### src/rtl/instr_arbiter.sv
// Round-robin arbiter for three instruction sources feeding a router.
// Each grant runs IDLE -> ISSUE -> GAP; an illegal destination is dropped straight to GAP.
module instr_arbiter #(
   parameter int WIDTH = 32
) (
   input  logic             clk,
   input  logic             rst_n,
   input  logic [2:0]       req,
   input  logic [WIDTH-1:0] instr_0,
   input  logic [WIDTH-1:0] instr_1,
   input  logic [WIDTH-1:0] instr_2,
   input  logic [1:0]       dest_0,
   input  logic [1:0]       dest_1,
   input  logic [1:0]       dest_2,
   output logic [2:0]       ack,
   output logic             new_instr,
   output logic [1:0]       enable,
   output logic [WIDTH-1:0] out_instr,
   output logic             busy,
   output logic             drop_err,
   output logic [15:0]      issue_count
);

   typedef enum logic [1:0] {IDLE, ISSUE, GAP} state_t;

   state_t           r_state;
   logic [1:0]       r_last_grant;
   logic [WIDTH-1:0] r_word;
   logic [1:0]       r_dest;
   logic [2:0]       r_ack;
   logic             r_new_instr;
   logic [1:0]       r_enable;
   logic [WIDTH-1:0] r_out_instr;
   logic             r_busy;
   logic             r_drop_err;
   logic [15:0]      r_issue_count;

   logic [1:0]       w_start;
   logic [2:0]       w_rot;
   logic [1:0]       w_off;
   logic [2:0]       w_sum;
   logic [1:0]       w_win;
   logic [WIDTH-1:0] w_instr;
   logic [1:0]       w_dest;

   // Rotate req so bit 0 is the first candidate after the last grant.
   always_comb begin
      w_start = (r_last_grant == 2'd2) ? 2'd0 : r_last_grant + 2'd1;
      case (w_start)
         2'd1:    w_rot = {req[0], req[2], req[1]};
         2'd2:    w_rot = {req[1], req[0], req[2]};
         default: w_rot = req;
      endcase
      if (w_rot[0])      w_off = 2'd0;
      else if (w_rot[1]) w_off = 2'd1;
      else               w_off = 2'd2;
      w_sum = {1'b0, w_start} + {1'b0, w_off};
      w_win = (w_sum >= 3'd3) ? 2'(w_sum - 3'd3) : w_sum[1:0];
      case (w_win)
         2'd1:    begin w_instr = instr_1; w_dest = dest_1; end
         2'd2:    begin w_instr = instr_2; w_dest = dest_2; end
         default: begin w_instr = instr_0; w_dest = dest_0; end
      endcase
   end

   always_ff @(posedge clk or negedge rst_n) begin
      if (!rst_n) begin
         r_state       <= IDLE;
         r_last_grant  <= 2'd2;
         r_word        <= '0;
         r_dest        <= 2'b00;
         r_ack         <= 3'b000;
         r_new_instr   <= 1'b0;
         r_enable      <= 2'b00;
         r_out_instr   <= '0;
         r_busy        <= 1'b0;
         r_drop_err    <= 1'b0;
         r_issue_count <= 16'h0000;
      end else begin
         r_ack       <= 3'b000;
         r_new_instr <= 1'b0;
         r_enable    <= 2'b00;
         r_out_instr <= '0;
         r_drop_err  <= 1'b0;
         case (r_state)
            IDLE: begin
               if (|req) begin
                  r_ack        <= 3'b001 << w_win;
                  r_last_grant <= w_win;
                  r_word       <= w_instr;
                  r_dest       <= w_dest;
                  r_busy       <= 1'b1;
                  if (w_dest == 2'b11) begin
                     r_drop_err <= 1'b1;
                     r_state    <= GAP;
                  end else begin
                     r_state    <= ISSUE;
                  end
               end
            end
            ISSUE: begin
               r_new_instr   <= 1'b1;
               r_enable      <= r_dest;
               r_out_instr   <= r_word;
               r_issue_count <= r_issue_count + 16'h0001;
               r_busy        <= 1'b1;
               r_state       <= GAP;
            end
            GAP: begin
               r_busy  <= 1'b0;
               r_state <= IDLE;
            end
            default: begin
               r_busy  <= 1'b0;
               r_state <= IDLE;
            end
         endcase
      end
   end

   assign ack         = r_ack;
   assign new_instr   = r_new_instr;
   assign enable      = r_enable;
   assign out_instr   = r_out_instr;
   assign busy        = r_busy;
   assign drop_err    = r_drop_err;
   assign issue_count = r_issue_count;

endmodule

### config.mk
export PLATFORM = asap7
export DESIGN_NAME = instr_arbiter
export DESIGN_NICKNAME = d
export VERILOG_FILES = /design/src/rtl/instr_arbiter.sv
export SDC_FILE = /design/constraint.sdc
export NUM_CORES = 1
export LEC_CHECK = 0
export BUFFER_PORTS_ARGS = -buffer_cell BUFx3_ASAP7_75t_R
export CAP_MARGIN = 0
export CORE_MARGIN = 2
export CORE_UTILIZATION = 56
export CORNER = TC
export CTS_BUF_LIST = BUFx16f_ASAP7_75t_R
export DETAILED_ROUTE_END_ITERATION = 7
export GPL_TIMING_DRIVEN = 0
export PLACE_DENSITY = 0.87
export SLEW_MARGIN = 20
export SYNTH_ARGS = -nofsm -noshare
export SYNTH_HDL_FRONTEND = slang
export SYNTH_SLANG_ARGS = --single-unit
### constraint.sdc
# times in ps, capacitances in fF
create_clock -name clk -period 642 [get_ports clk]
set_input_delay 64.2 -clock clk [delete_from_list [all_inputs] [get_ports clk]]
set_output_delay 64.2 -clock clk [all_outputs]
set_load 1 [all_outputs]
; Word level (Yosys, flattened, before mapping)
; Cells that the tools add are included.
[op_classes]
addsub = 4
n_mux = 20
eq_ne = 8
order_cmp = 1
reduce_logical = 3
shift = 1
[op_table]
columns = cell, count
row1 = $pmux 32 s2, 1
row2 = $mux 32, 1
row3 = $add 16x1->16 const B, 1
row4 = $mux 2, 7
row5 = $pmux 2 s2, 3
row6 = $eq 2x2->1 const B, 4
row7 = $eq 2x1->1 const B, 3
row8 = $mux 3, 2
row9 = $mux 1, 5
row10 = $add 2x2->3, 1
row11 = $ge 3x2->1 const B, 1
row12 = $reduce_or 3->1, 1
row13 = $shl 1x2->3 const A, 1
row14 = $add 2x1->2 const B, 1
row15 = $logic_not 2->1, 1
row16 = $ne 2x2->1 const B, 1
row17 = $pmux 1 s2, 1
row18 = $reduce_and 2->1, 1
row19 = $sub 2x2->2 const B, 1
[totals]
input_bits = 107
out_inout_bits = 56
reg_bits = 94

; Logic depth before layout (Yosys ltp)
; Gate-level depths: netlist of the first run.
[depth]
word_depth = 15
ltp_mapped = 7
depth_no_buf = 5

; Worst setup path after synthesis of the first run
; OpenSTA, ideal clock, no wires.
[synth_path]
path_kind = reg-to-reg
start = reg r_issue_count[6] (netlist: issue_count[6])
end = reg r_issue_count[15] (netlist: issue_count[15])
t_required_ps = 614.2
path_slack_ps = 361.6
period_less_slack_ps = 280.4
setup_time_ps = 27.8
arrival_time_ps = 252.7
stages_incl_launch_ff = 6
path_cell_list = DFFASRHQNx1 -> OR4x1 -> OR5x1 -> OR3x1 -> NOR2x1 -> XNOR2x1
[synth_between]
elab_chain_cells = 1
[synth_lines]
columns = item, line
row1 = "start, declared", 36  ; logic [15:0] r_issue_count;
row2 = "start signal, assigned", 105  ; r_issue_count <= r_issue_count + 16'h0001;
row3 = $add 16x1->16, 105
; No other way between the ends.
; A chain may end at the register's enable or synchronous reset.

; Final worst setup path of the first run
; Ends and elaborated chain as after synthesis.

==> results of run 1 <==
worst max-delay path, cell delays in order, from the launching register on:
cell         delay (ps)
DFFASRHQNx1          72
OR4x1                57
OR5x1                57
OR3x1                41
NOR2x1               18
XNOR2x1              24
report_power, final:
group	total (W)	leakage, nW	switching, W	internal (W)
Combinational	0.000336	41.4	0.000172	0.000164
Clock	0.000161	4.81	0.0000631	0.0000977
Sequential	0.000284	15.0	0.0000424	0.000242
Total	0.000781	61.2	0.000277	0.000504
stage by stage:
stage                     cells  setup slack, ps  instance area [µm²]  hold WS (ps)  power, W
after CTS                   732              352                 86.7          32.0  0.000782
after global routing        732              344                 86.7          31.5  0.000808
final                       732              350                 86.7          30.5  0.000781
after floorplan             478              362                 66.6          37.5  0.000519
after detailed placement    718              347                 83.5          60.1  0.000622
after global placement      716              349                 82.9          58.9  0.000613
sequential cells by signal, summed over array words and instances, names as in the netlist, 2 cells and up:
name and count:
ack 3, enable 2, issue_count 16, out_instr 32
r_dest 2, r_last_grant 2, r_state 2, r_word 32
final cells by class:
class,instances,area [µm²],area share [%]
inverters,63,2.76,3.18
repair buffers,164,14.8,17.0
clock buffers,9,2.89,3.33
plain buffers,27,2.10,2.42
clock inverters,5,0.262,0.303
flip-flops and latches,94,35.6,41.1
tie cells,94,4.11,4.74
multi-input cells,200,22.0,25.3
well taps,76,2.22,2.56
per-layer routing:
layer	vias to the layer above	share of wire, %	track usage (%)
M1	1751	-	-
M2	2615	30	18.2
M3	465	45	17.2
M4	125	15	5.04
M5	0	9.9	5.44
M6	0	0	0
M7	-	0	0
synthesized netlist by cell type, drive strengths merged:
cell type / n
OR2: 2
OR3: 10
AO21: 2
AO221: 32
AO32: 36
AND2: 5
NAND3: 2
XNOR2: 13
OA21: 8
AND3: 4
INV: 63
OR4: 2
OAI21: 4
TIEHI: 1
OAI22: 1
NAND2: 5
OR5: 3
BUF: 27
NOR2: 71
DFFASRHQN: 94
how the worst max path moves through the flow:
stage	to	slack, ps	start
global placement	r_word[31]	349	req[1]
finish	issue_count[15]	350	issue_count[6]
floorplan	issue_count[15]	362	issue_count[6]
global route	issue_count[15]	344	issue_count[6]
CTS	issue_count[15]	352	issue_count[6]
detailed placement	r_word[19]	347	req[1]
cells by family after synthesis:
| family | count (synthesis) |
|---|---|
| other | 1 |
| XOR/XNOR | 13 |
| flip-flops | 94 |
| buffers and inverters | 90 |
| AND/OR/NAND/NOR | 104 |
| AO/OA/AOI/OAI | 83 |
==> summary.md, run 1 <==
| Metric | Value |
|---|---|
| CTS tree | `done` |
| Fill cells | `501` |
| Inserted Clock Buffers | `9` |
| Reg-to-Reg End | `issue_count[15]` |
| Worst r2r src | `issue_count[6]` |
| Yosys cell types | `23` |
| Total Nets Final | `between 700 and 800` |
| #FFs+latches synth | `94` |
| Fmax | `3430 MHz` |
| RSZ-0062 raised after global routing | `no` |
| First-pass GRT wire length | `between 2000 and 2500 µm` |
| Slew Viols, Final | `0` |
| M4 WL | `between 200 and 250 µm` |
| M3 Wirelength | `741 µm` |
| Clock skew | `approximately 3.3 ps` |
| Grt ovf | `0` |
| Part of the cycle the worst path needs | `a little under half` |
| R2R Setup Slk | `350 ps` |
| Initial core utilization | `between 50 and 60%` |
| Status | `complete, no violations` |
| Average cell area after synthesis | `0.162 µm²` |
| Worst path arrival time | `317 ps` |
| Max cap viols | `0` |
| CTS Hold Buffers Added | `0` |
| Final setup fails | `0` |
| Top cells by area, synth | `DFFASRHQNx1 57%, NOR2x1 9.9%, AO221x1 7.5%` |
| Least-Margin Pin Slew | `~110 ps` |
| Fin. Hold Viols | `0` |
| Largest net degree at the start of global routing | `40` |
| DRC | `0` |
| Synth top area share | `a little under three fifths` |
| Gr usage total | `9.26%` |
| Deepest clock path buffer count | `2` |
| XOR/XNOR share of the synthesized area | `3.41%` |
| Share of cells above drive strength 1 | `between 30% and 40%` |
| DIE HEIGHT | `14.6 µm` |
| CP max FO | `5` |
| Syn. warnings | `1` |
| Most common cell after layout, fill and taps aside | `BUFx3` |
| Buffers added on ports | `between 150 and 200` |
| Via Count | `roughly 5,000` |
| Clk Latency, worst-skew pair | `between 40 and 50 ps` |
| Leakage | `roughly 61 nW` |
| # clock sinks | `94` |
| Vias in the first global route | `4,644` |
| Slew margin rel. | `between 60% and 70%` |
| Antenna Cells | `0` |
| Worst-path clk slew | `11 ps` |
| Power per cell area | `9010 mW/mm²` |
| Simple-gate share of the synthesized area | `15.0%` |
| Synth area leader | `DFFASRHQNx1` |
| Hold Path Class | `in2async` |
| Wl on M2 | `between 400 and 500 µm` |
| VDD IR-drop max | `about 4700 µV` |
| Pre-Repair DR Iteration Count | `4` |
| IO Pins | `approximately 160` |
| Adder-Cell Fraction of Synth Area | `0%` |
| Num rows | `38` |
| Sequential area share after synthesis | `between 50 and 60%` |
| Chip width | `around 15 µm` |
| Root buf cell | `BUFx16f` |
| Final worst path period need | `about 290 ps` |
| ANT nets after route | `0` |
| Worst Path Class, Setup | `reg2reg` |
| WL/cell | `about 2.3 µm` |
| Post-CTS Repair Setup Buffers | `0` |
| Post-layout util | `a little over 80%` |
| Synth-to-layout area growth | `38.7%` |
| Crit path capture type | `flop` |
| Die Area | `212 µm²` |
| PostCTS Resize Cnt | `0` |
| Mapped Area | `between 60 and 70 µm²` |
| Required @ worst endpoint | `667 ps` |
| Post-synthesis compound-gate area fraction | `16.8%` |
| Most frequent cells in the layout | `166 x BUFx3, 94 x DFFASRHQNx1, 94 x TIEHIx1` |
| Final HPWL from detailed placement | `1330 µm` |
| Routability Congestion | `0.589` |
| H-tree Lvls | `3` |
| Mapped Cells | `about 390` |
| CP startpoint kind | `flop` |
| Setup tns final | `0 ps` |
| Final wirelength | `1650 µm` |
| Largest family of logic cells by synthesized area | `compound AO/OA/AOI/OAI gates` |
| Core area | `about 110 µm²` |
| Via density | `a little under 7` |
| Initial drt markers | `approximately 190` |
| R2R depth | `5` |
No activity file was read; power rests on OpenSTA's default activity.
==> inputs of run 2 (changes only) <==
Settings changed: CORE_UTILIZATION 56 to 52, PLACE_DENSITY 0.87 to 0.82.
Clock period 642 ps to 276 ps, I/O delays scaled along.
==> summary.md, run 2 (synthesis results as in run 1) <==
| Metric | Value |
|---|---|
| Final wirelength | `1630 µm (-1.2%)` |
| Share of cells above drive strength 1 | `36.8% (+2.1 points)` |
| Grt ovf | `0 (unchanged)` |
| Clk Latency, worst-skew pair | `49 ps (+2 ps)` |
| Power per cell area | `21,100 mW/mm² (+130%)` |
| ANT nets after route | `0 (unchanged)` |
| Pre-Repair DR Iteration Count | `4 (unchanged)` |
| Via Count | `4,937 (-0.38%)` |
| Hold_ws | `-0.181 ps (-30.6 ps)` |
| Status | `finished, violations left` |
| Buffers added on ports | `162 (unchanged)` |
| Via density | `6.56 (-3.2%)` |
| Initial drt markers | `103 (-45%)` |
| Worst path arrival time | `298 ps (-19 ps)` |
| Chip width | `15.0 µm (+2.7%)` |
| H-tree Lvls | `3 (unchanged)` |
| DIE HEIGHT | `15.0 µm (+2.7%)` |
| Final worst path period need | `270 ps (-21.2 ps)` |
| Least-Margin Pin Slew | `87.0 ps (-25.8 ps)` |
| Slew margin rel. | `72.8% (+8.1 points)` |
| Clock skew | `4.82 ps (+1.51 ps)` |
| Vias in the first global route | `4,721 (+1.7%)` |
| # clock sinks | `94 (unchanged)` |
| Most common cell after layout, fill and taps aside | `BUFx3` |
| Routability Congestion | `0.570 (-3.2%)` |
| Max cap viols | `0 (unchanged)` |
| CTS tree | `done` |
| Final setup fails | `0 (unchanged)` |
| VDD IR-drop max | `13,000 µV (+180%)` |
| Post-layout util | `75.3% (-5.4 points)` |
| Placed Cells incl. Taps | `722 (+0.56%)` |
| Antenna Cells | `0 (unchanged)` |
| Leakage | `64.2 nW (+4.9%)` |
| Wl on M2 | `486 µm (-1.4%)` |
| First-pass GRT wire length | `2470 µm (-0.44%)` |
| Largest net degree at the start of global routing | `38 (-5.0%)` |
| IO Pins | `163 (unchanged)` |
| Deepest clock path buffer count | `2 (unchanged)` |
| Gr usage total | `8.57% (-0.68 points)` |
| Root buf cell | `BUFx16f` |
| M4 WL | `226 µm (-9.2%)` |
| CP max FO | `4 (-1)` |
| Part of the cycle the worst path needs | `97.9% (+53 points)` |
| DP Area | `83.7 µm² (+0.21%)` |
| Crit path capture type | `flop` |
| Num rows | `40 (+5.3%)` |
| Slew Viols, Final | `0 (unchanged)` |
| Fmax | `3700 MHz (+7.8%)` |
| Inserted Clock Buffers | `9 (unchanged)` |
| Violated checks | `hold timing` |
| Total Nets Final | `775 (+2.0%)` |
| RSZ-0062 raised after global routing | `yes` |
| Die Area | `224 µm² (+5.6%)` |
| Synth-to-layout area growth | `41.9%` |
| CP startpoint kind | `flop` |
| Most frequent cells in the layout | `181 x BUFx3, 94 x DFFASRHQNx1, 94 x TIEHIx1` |
| M3 Wirelength | `782 µm (+5.5%)` |
| Hold Path Class | `in2async` |
| Initial core utilization | `53.0% (-5.1 points)` |
| DRC | `0 (unchanged)` |
| Fin. Hold Viols | `1 (+1)` |
| Finished Layout Cells | `753 (+2.9%)` |
| Required @ worst endpoint | `303 ps (-364 ps)` |
| Final HPWL from detailed placement | `1290 µm (-3.3%)` |
| Worst Path Class, Setup | `reg2reg` |
| WL/cell | `2.16 µm (-3.9%)` |
| Fin area | `88.7 µm² (+2.3%)` |
| Worst-path clk slew | `12 ps (about the same)` |
| Core area | `118 µm² (+9.6%)` |
## run 2: changes by cell type in the layout (fill, tap and decap cells not counted), sizes merged
cell	previous run	this run
INV	68	70
BUF	200	215
## run 2: through the flow
stage	setup TNS, ps	power (W)	worst slack [ps]
4_1_cts	-3.43	0.00184	-3.43
3_5_place_dp	-77.4	0.00144	-14.9
6_report	0	0.00187	5.70
2_1_floorplan	-4.42	0.00121	-4.42
3_3_place_gp	-22.9	0.00143	-12.6
5_1_grt	-2.22	0.00193	-0.700
## run 2: worst paths after layout
path                                  from              end  slack [ps]  cells past startpoint
min                                  rst_n    out_instr[10]        -0.2                      2
max reg2reg                 issue_count[5]  issue_count[15]           6                      5
max                         issue_count[5]  issue_count[15]           6                      5
min reg2reg                issue_count[15]  issue_count[15]          59                      1
max in group asynchronous            rst_n  r_last_grant[1]         180                      3
min in group clk               instr_0[26]       r_word[26]           4                      2
## run 2: what timing repair did
| action | in CTS | in global routing |
|---|---|---|
| hold buffers | 1 | 0 |
| gates cloned | 0 | 1 |
| endpoints found under the hold margin | 21 | 0 |
| resized for setup | 1 | 6 |
| setup endpoints to repair | 30 | 30 |
| pin swaps | 2 | 4 |
| setup buffers | 3 | 10 |
## run 2: critical path, cell delays in order (launching register included)
cell and delay [ps]:
DFFASRHQNx1 71, OR4x1 44, OR5x1 54, OR3x1 41
NOR2x1 18, XNOR2x1 23
## run 2: layout make-up
type / count / area (µm²)
multi-input cells: 200 / 22.1
inverters: 63 / 2.76
clock buffers: 9 / 2.89
repair buffers: 179 / 16.1
plain buffers: 27 / 2.25
tie cells: 94 / 4.11
fillers: 584 / 29.1
flip-flops and latches: 94 / 35.6
well taps: 80 / 2.33
clock inverters: 7 / 0.510
## run 2: layer usage
metal  part of all wire (%)  global-route usage, %
M7                        0                      0
M3                       48                   17.2
M4                       14                   4.59
M2                       30                   16.0
M6                        0                      0
M5                      8.2                   4.48
## run 2: power breakdown
part           switching, W  total [W]  internal (W)  leakage, nW
clock              0.000162   0.000394      0.000233         5.14
sequential        0.0000999   0.000662      0.000562         15.0
combinational      0.000405   0.000814      0.000409         44.1
total              0.000667    0.00187       0.00120         64.2
==> inputs of run 3 (changes only) <==
Settings changed: ABC_AREA set to 1, CORE_UTILIZATION 52 to 53, RECOVER_POWER set to 50.
==> summary.md, run 3 <==
| Metric | Value |
|---|---|
| Final wirelength | `1910 µm (+17%)` |
| CP max FO | `7 (+3)` |
| Hold_ws | `-1.24 ps (-1.06 ps)` |
| Worst path arrival time | `365 ps (+67 ps)` |
| Synth area leader | `DFFASRHQNx1` |
| WL/cell | `2.09 µm (-3.4%)` |
| Most frequent cells in the layout | `185 x BUFx3, 109 x INVx1, 94 x DFFASRHQNx1, 94 x TIEHIx1, 76 x BUFx2` |
| Required @ worst endpoint | `305 ps (+2 ps)` |
| Average cell area after synthesis | `0.153 µm² (-5.7%)` |
| Sequential area share after synthesis | `50.3% (-6.7 points)` |
| Core area | `130 µm² (+11%)` |
| Top-count cell post-synth | `INVx1` |
| Violated checks | `hold timing, setup timing` |
| DP Worst Slack | `-95.1 ps (-80.2 ps)` |
| Slew margin rel. | `49.8% (-23 points)` |
| Inserted Clock Buffers | `9 (unchanged)` |
| Initial core utilization | `54.3% (+1.3 points)` |
| VDD IR-drop max | `7750 µV (-40%)` |
| Slew Viols, Final | `0 (unchanged)` |
| R2R depth | `13 (+8)` |
| Status | `finished, violations left` |
| Dominant synthesized flop cell | `DFFASRHQNx1` |
| Slowest stage cell, crit path | `DFFASRHQNx1` |
| DIE HEIGHT | `15.6 µm (+4.0%)` |
| ANT nets after route | `0 (unchanged)` |
| Vias in the first global route | `5,405 (+14%)` |
| Post-synth top cells | `107 x INVx1, 94 x DFFASRHQNx1, 64 x AOI22x1` |
| First-pass GRT wire length | `2910 µm (+18%)` |
| Chip width | `15.6 µm (+4.0%)` |
| Crit path capture type | `flop` |
| Routability Congestion | `0.571 (+0.18%)` |
| CP top delay family | `simple AND/OR/NAND/NOR gates` |
| #FFs+latches synth | `94 (unchanged)` |
| Die Area | `242 µm² (+8.2%)` |
| H-tree Lvls | `3 (unchanged)` |
| Setup slack after layout | `-59.7 ps (-65.4 ps)` |
| Part of the cycle the worst path needs | `122% (+24 points)` |
| Syn. warnings | `1 (unchanged)` |
| Power per cell area | `22,500 mW/mm² (+6.6%)` |
| Yosys cell types | `28 (+22%)` |
| Fill cells | `562 (-3.8%)` |
| Hold Path Class | `in2reg` |
| CTS tree | `done` |
| RSZ-0062 raised after global routing | `yes` |
| Synth-to-layout area growth | `47.3%` |
| Final HPWL from detailed placement | `1380 µm (+7.4%)` |
| Synth top area share | `50.3% (-6.7 points)` |
| Least-Margin Pin Slew | `161 ps (+73.6 ps)` |
| Fin. Hold Viols | `9 (+8)` |
| Buf+Inv Stages, Crit Path | `4 (+4)` |
| Mapped Area | `70.9 µm² (+13%)` |
| Max cap viols | `0 (unchanged)` |
| Gr usage total | `9.42% (+0.85 points)` |
| Grt ovf | `0 (unchanged)` |
| Most common cell after layout, fill and taps aside | `BUFx3` |
| IO Pins | `163 (unchanged)` |
| Leakage | `82.1 nW (+28%)` |
| Final worst path period need | `336 ps (+65.4 ps)` |
| Share of cells above drive strength 1 | `41.3% (+4.5 points)` |
| GR M3 Demand/Resource | `18.8% (+1.6 points)` |
| Crit path cell chain | `BUFx12 -> BUFx4f -> NAND3x2 -> INVx1 -> NOR2x1 -> OAI21x1 -> AOI21x1 -> AOI21x1 -> BUFx6f -> NAND2x2 -> NAND2x2 -> NAND2x2 -> AND2x4` |
| Num rows | `42 (+5.0%)` |
| Mapped Cells | `463 (+20%)` |
| CP startpoint kind | `flop` |
| M2 usage | `19.9% (+3.9 points)` |
| Synth async-reset ratio | `100% (unchanged)` |
| Fmax | `2980 MHz (-19%)` |
| Power Total | `0.00235 W (+25%)` |
| Worst Path Class, Setup | `reg2reg` |
| Deepest clock path buffer count | `2 (unchanged)` |
| Clock skew | `5.11 ps (+0.290 ps)` |
| DRC | `0 (unchanged)` |
| # clock sinks | `94 (unchanged)` |
| Cell count along the critical path | `13 (+8)` |
| Largest net degree at the start of global routing | `37 (-2.6%)` |
| Global route hottest layer | `M2` |
| Via density | `6.31 (-3.8%)` |
| Top cells by area, synth | `DFFASRHQNx1 50%, AOI22x1 13%, INVx1 6.6%` |
| Pre-Repair DR Iteration Count | `5 (+1)` |
| Final setup fails | `46 (+46)` |
| Buffers added on ports | `162 (unchanged)` |
| Worst-path clk slew | `13 ps (about the same)` |
| Total Nets Final | `931 (+20%)` |
| Root buf cell | `BUFx16f` |
| WHS Path Cells | `3` |
| Via Count | `5,755 (+17%)` |
| Clk Latency, worst-skew pair | `50 ps (about the same)` |
| Initial drt markers | `101 (-1.9%)` |
| CP most frequent cell | `NAND2x2` |
| Max incr delay on CP | `60 ps (-11 ps)` |
| M4 Use GR | `3.08% (-1.5 points)` |
| Antenna Cells | `0 (unchanged)` |
-- run 3: cell count changes in the layout (fill, tap and decap cells not counted), moves of 9 or more --
cell,previous run,this run
NAND2x2,0,12
AO32x1,36,0
XNOR2x2,10,0
AO221x1,32,0
OAI21x1,4,38
BUFx6f,2,14
AOI21x1,0,9
BUFx2,20,76
AOI22x1,0,64
NOR2x1,71,16
XOR2x2,0,12
AND3x1,4,38
INVx1,63,109
-- run 3: worst paths after layout --
kind                            startpoint         endpoint  slack, ps
max                        r_last_grant[1]       r_state[0]        -60
min                            instr_0[12]       r_word[12]         -1
max reg2reg                r_last_grant[1]       r_state[0]        -60
min reg2reg                           busy             busy         57
max in group asynchronous            rst_n     out_instr[5]         22
min in group asynchronous            rst_n  issue_count[12]         21
-- run 3: timing repair --
| item | in CTS | in global routing |
|---|---|---|
| hold endpoints to repair | 66 | 2 |
| pin swaps | 26 | 23 |
| endpoints found under the setup margin | 46 | 50 |
| cloned | 3 | 0 |
| setup buffers | 21 | 9 |
| resized for setup | 41 | 1 |
| hold buffers | 59 | 2 |
-- run 3: worst min-delay path, delay by kind of cell --
family	cells	cell delay, ps
AOI/OAI and AO/OA	2	19
buffers and inverters	1	14
-- run 3: kinds of logic after synthesis --
kind of cell	synth area share [%]
and+or+nand+nor	14.9
AOI/OAI and AO/OA	21.8
DFF	50.3
xor gates and xnor gates	2.72
other	0.0617
buffers and inverters	10.3
-- run 3: per-layer routing --
| layer | vias to the layer above | wire length [µm] |
|---|---|---|
| M1 | 2118 | - |
| M2 | 3067 | 618 |
| M3 | 471 | 921 |
| M4 | 99 | 233 |
| M5 | 0 | 135 |
| M6 | 0 | 0 |
| M7 | - | 0 |
-- run 3: area by class of cell --
class | count | area [µm²] | share of cell area, %
plain buffers | 24 | 3.15 | 3.02
clock buffers | 9 | 2.89 | 2.77
clock inverters | 6 | 0.306 | 0.293
inverters | 112 | 5.13 | 4.92
multi-input cells | 232 | 28.7 | 27.5
flip-flops and latches | 94 | 35.6 | 34.1
well taps | 84 | 2.45 | 2.35
tie cells | 94 | 4.11 | 3.94
repair buffers | 257 | 22.0 | 21.1
-- run 3: power breakdown --
part	internal (W)	switching, W
Sequential	0.000558	0.0000513
Clock	0.000228	0.000151
Combinational	0.000598	0.000758
Total	0.00138	0.000961
-- run 3: stage by stage --
stage	std cells	setup TNS [ps]	instance area [µm²]	util, %
after floorplan	556	-2457	75.1	-
after global placement	802	-3481	91.8	70.4
after detailed placement	804	-3695	92.4	70.8
after CTS	902	-1789	104	79.8
after global routing	912	-2527	104	80.0
final	912	-2061	104	80.0
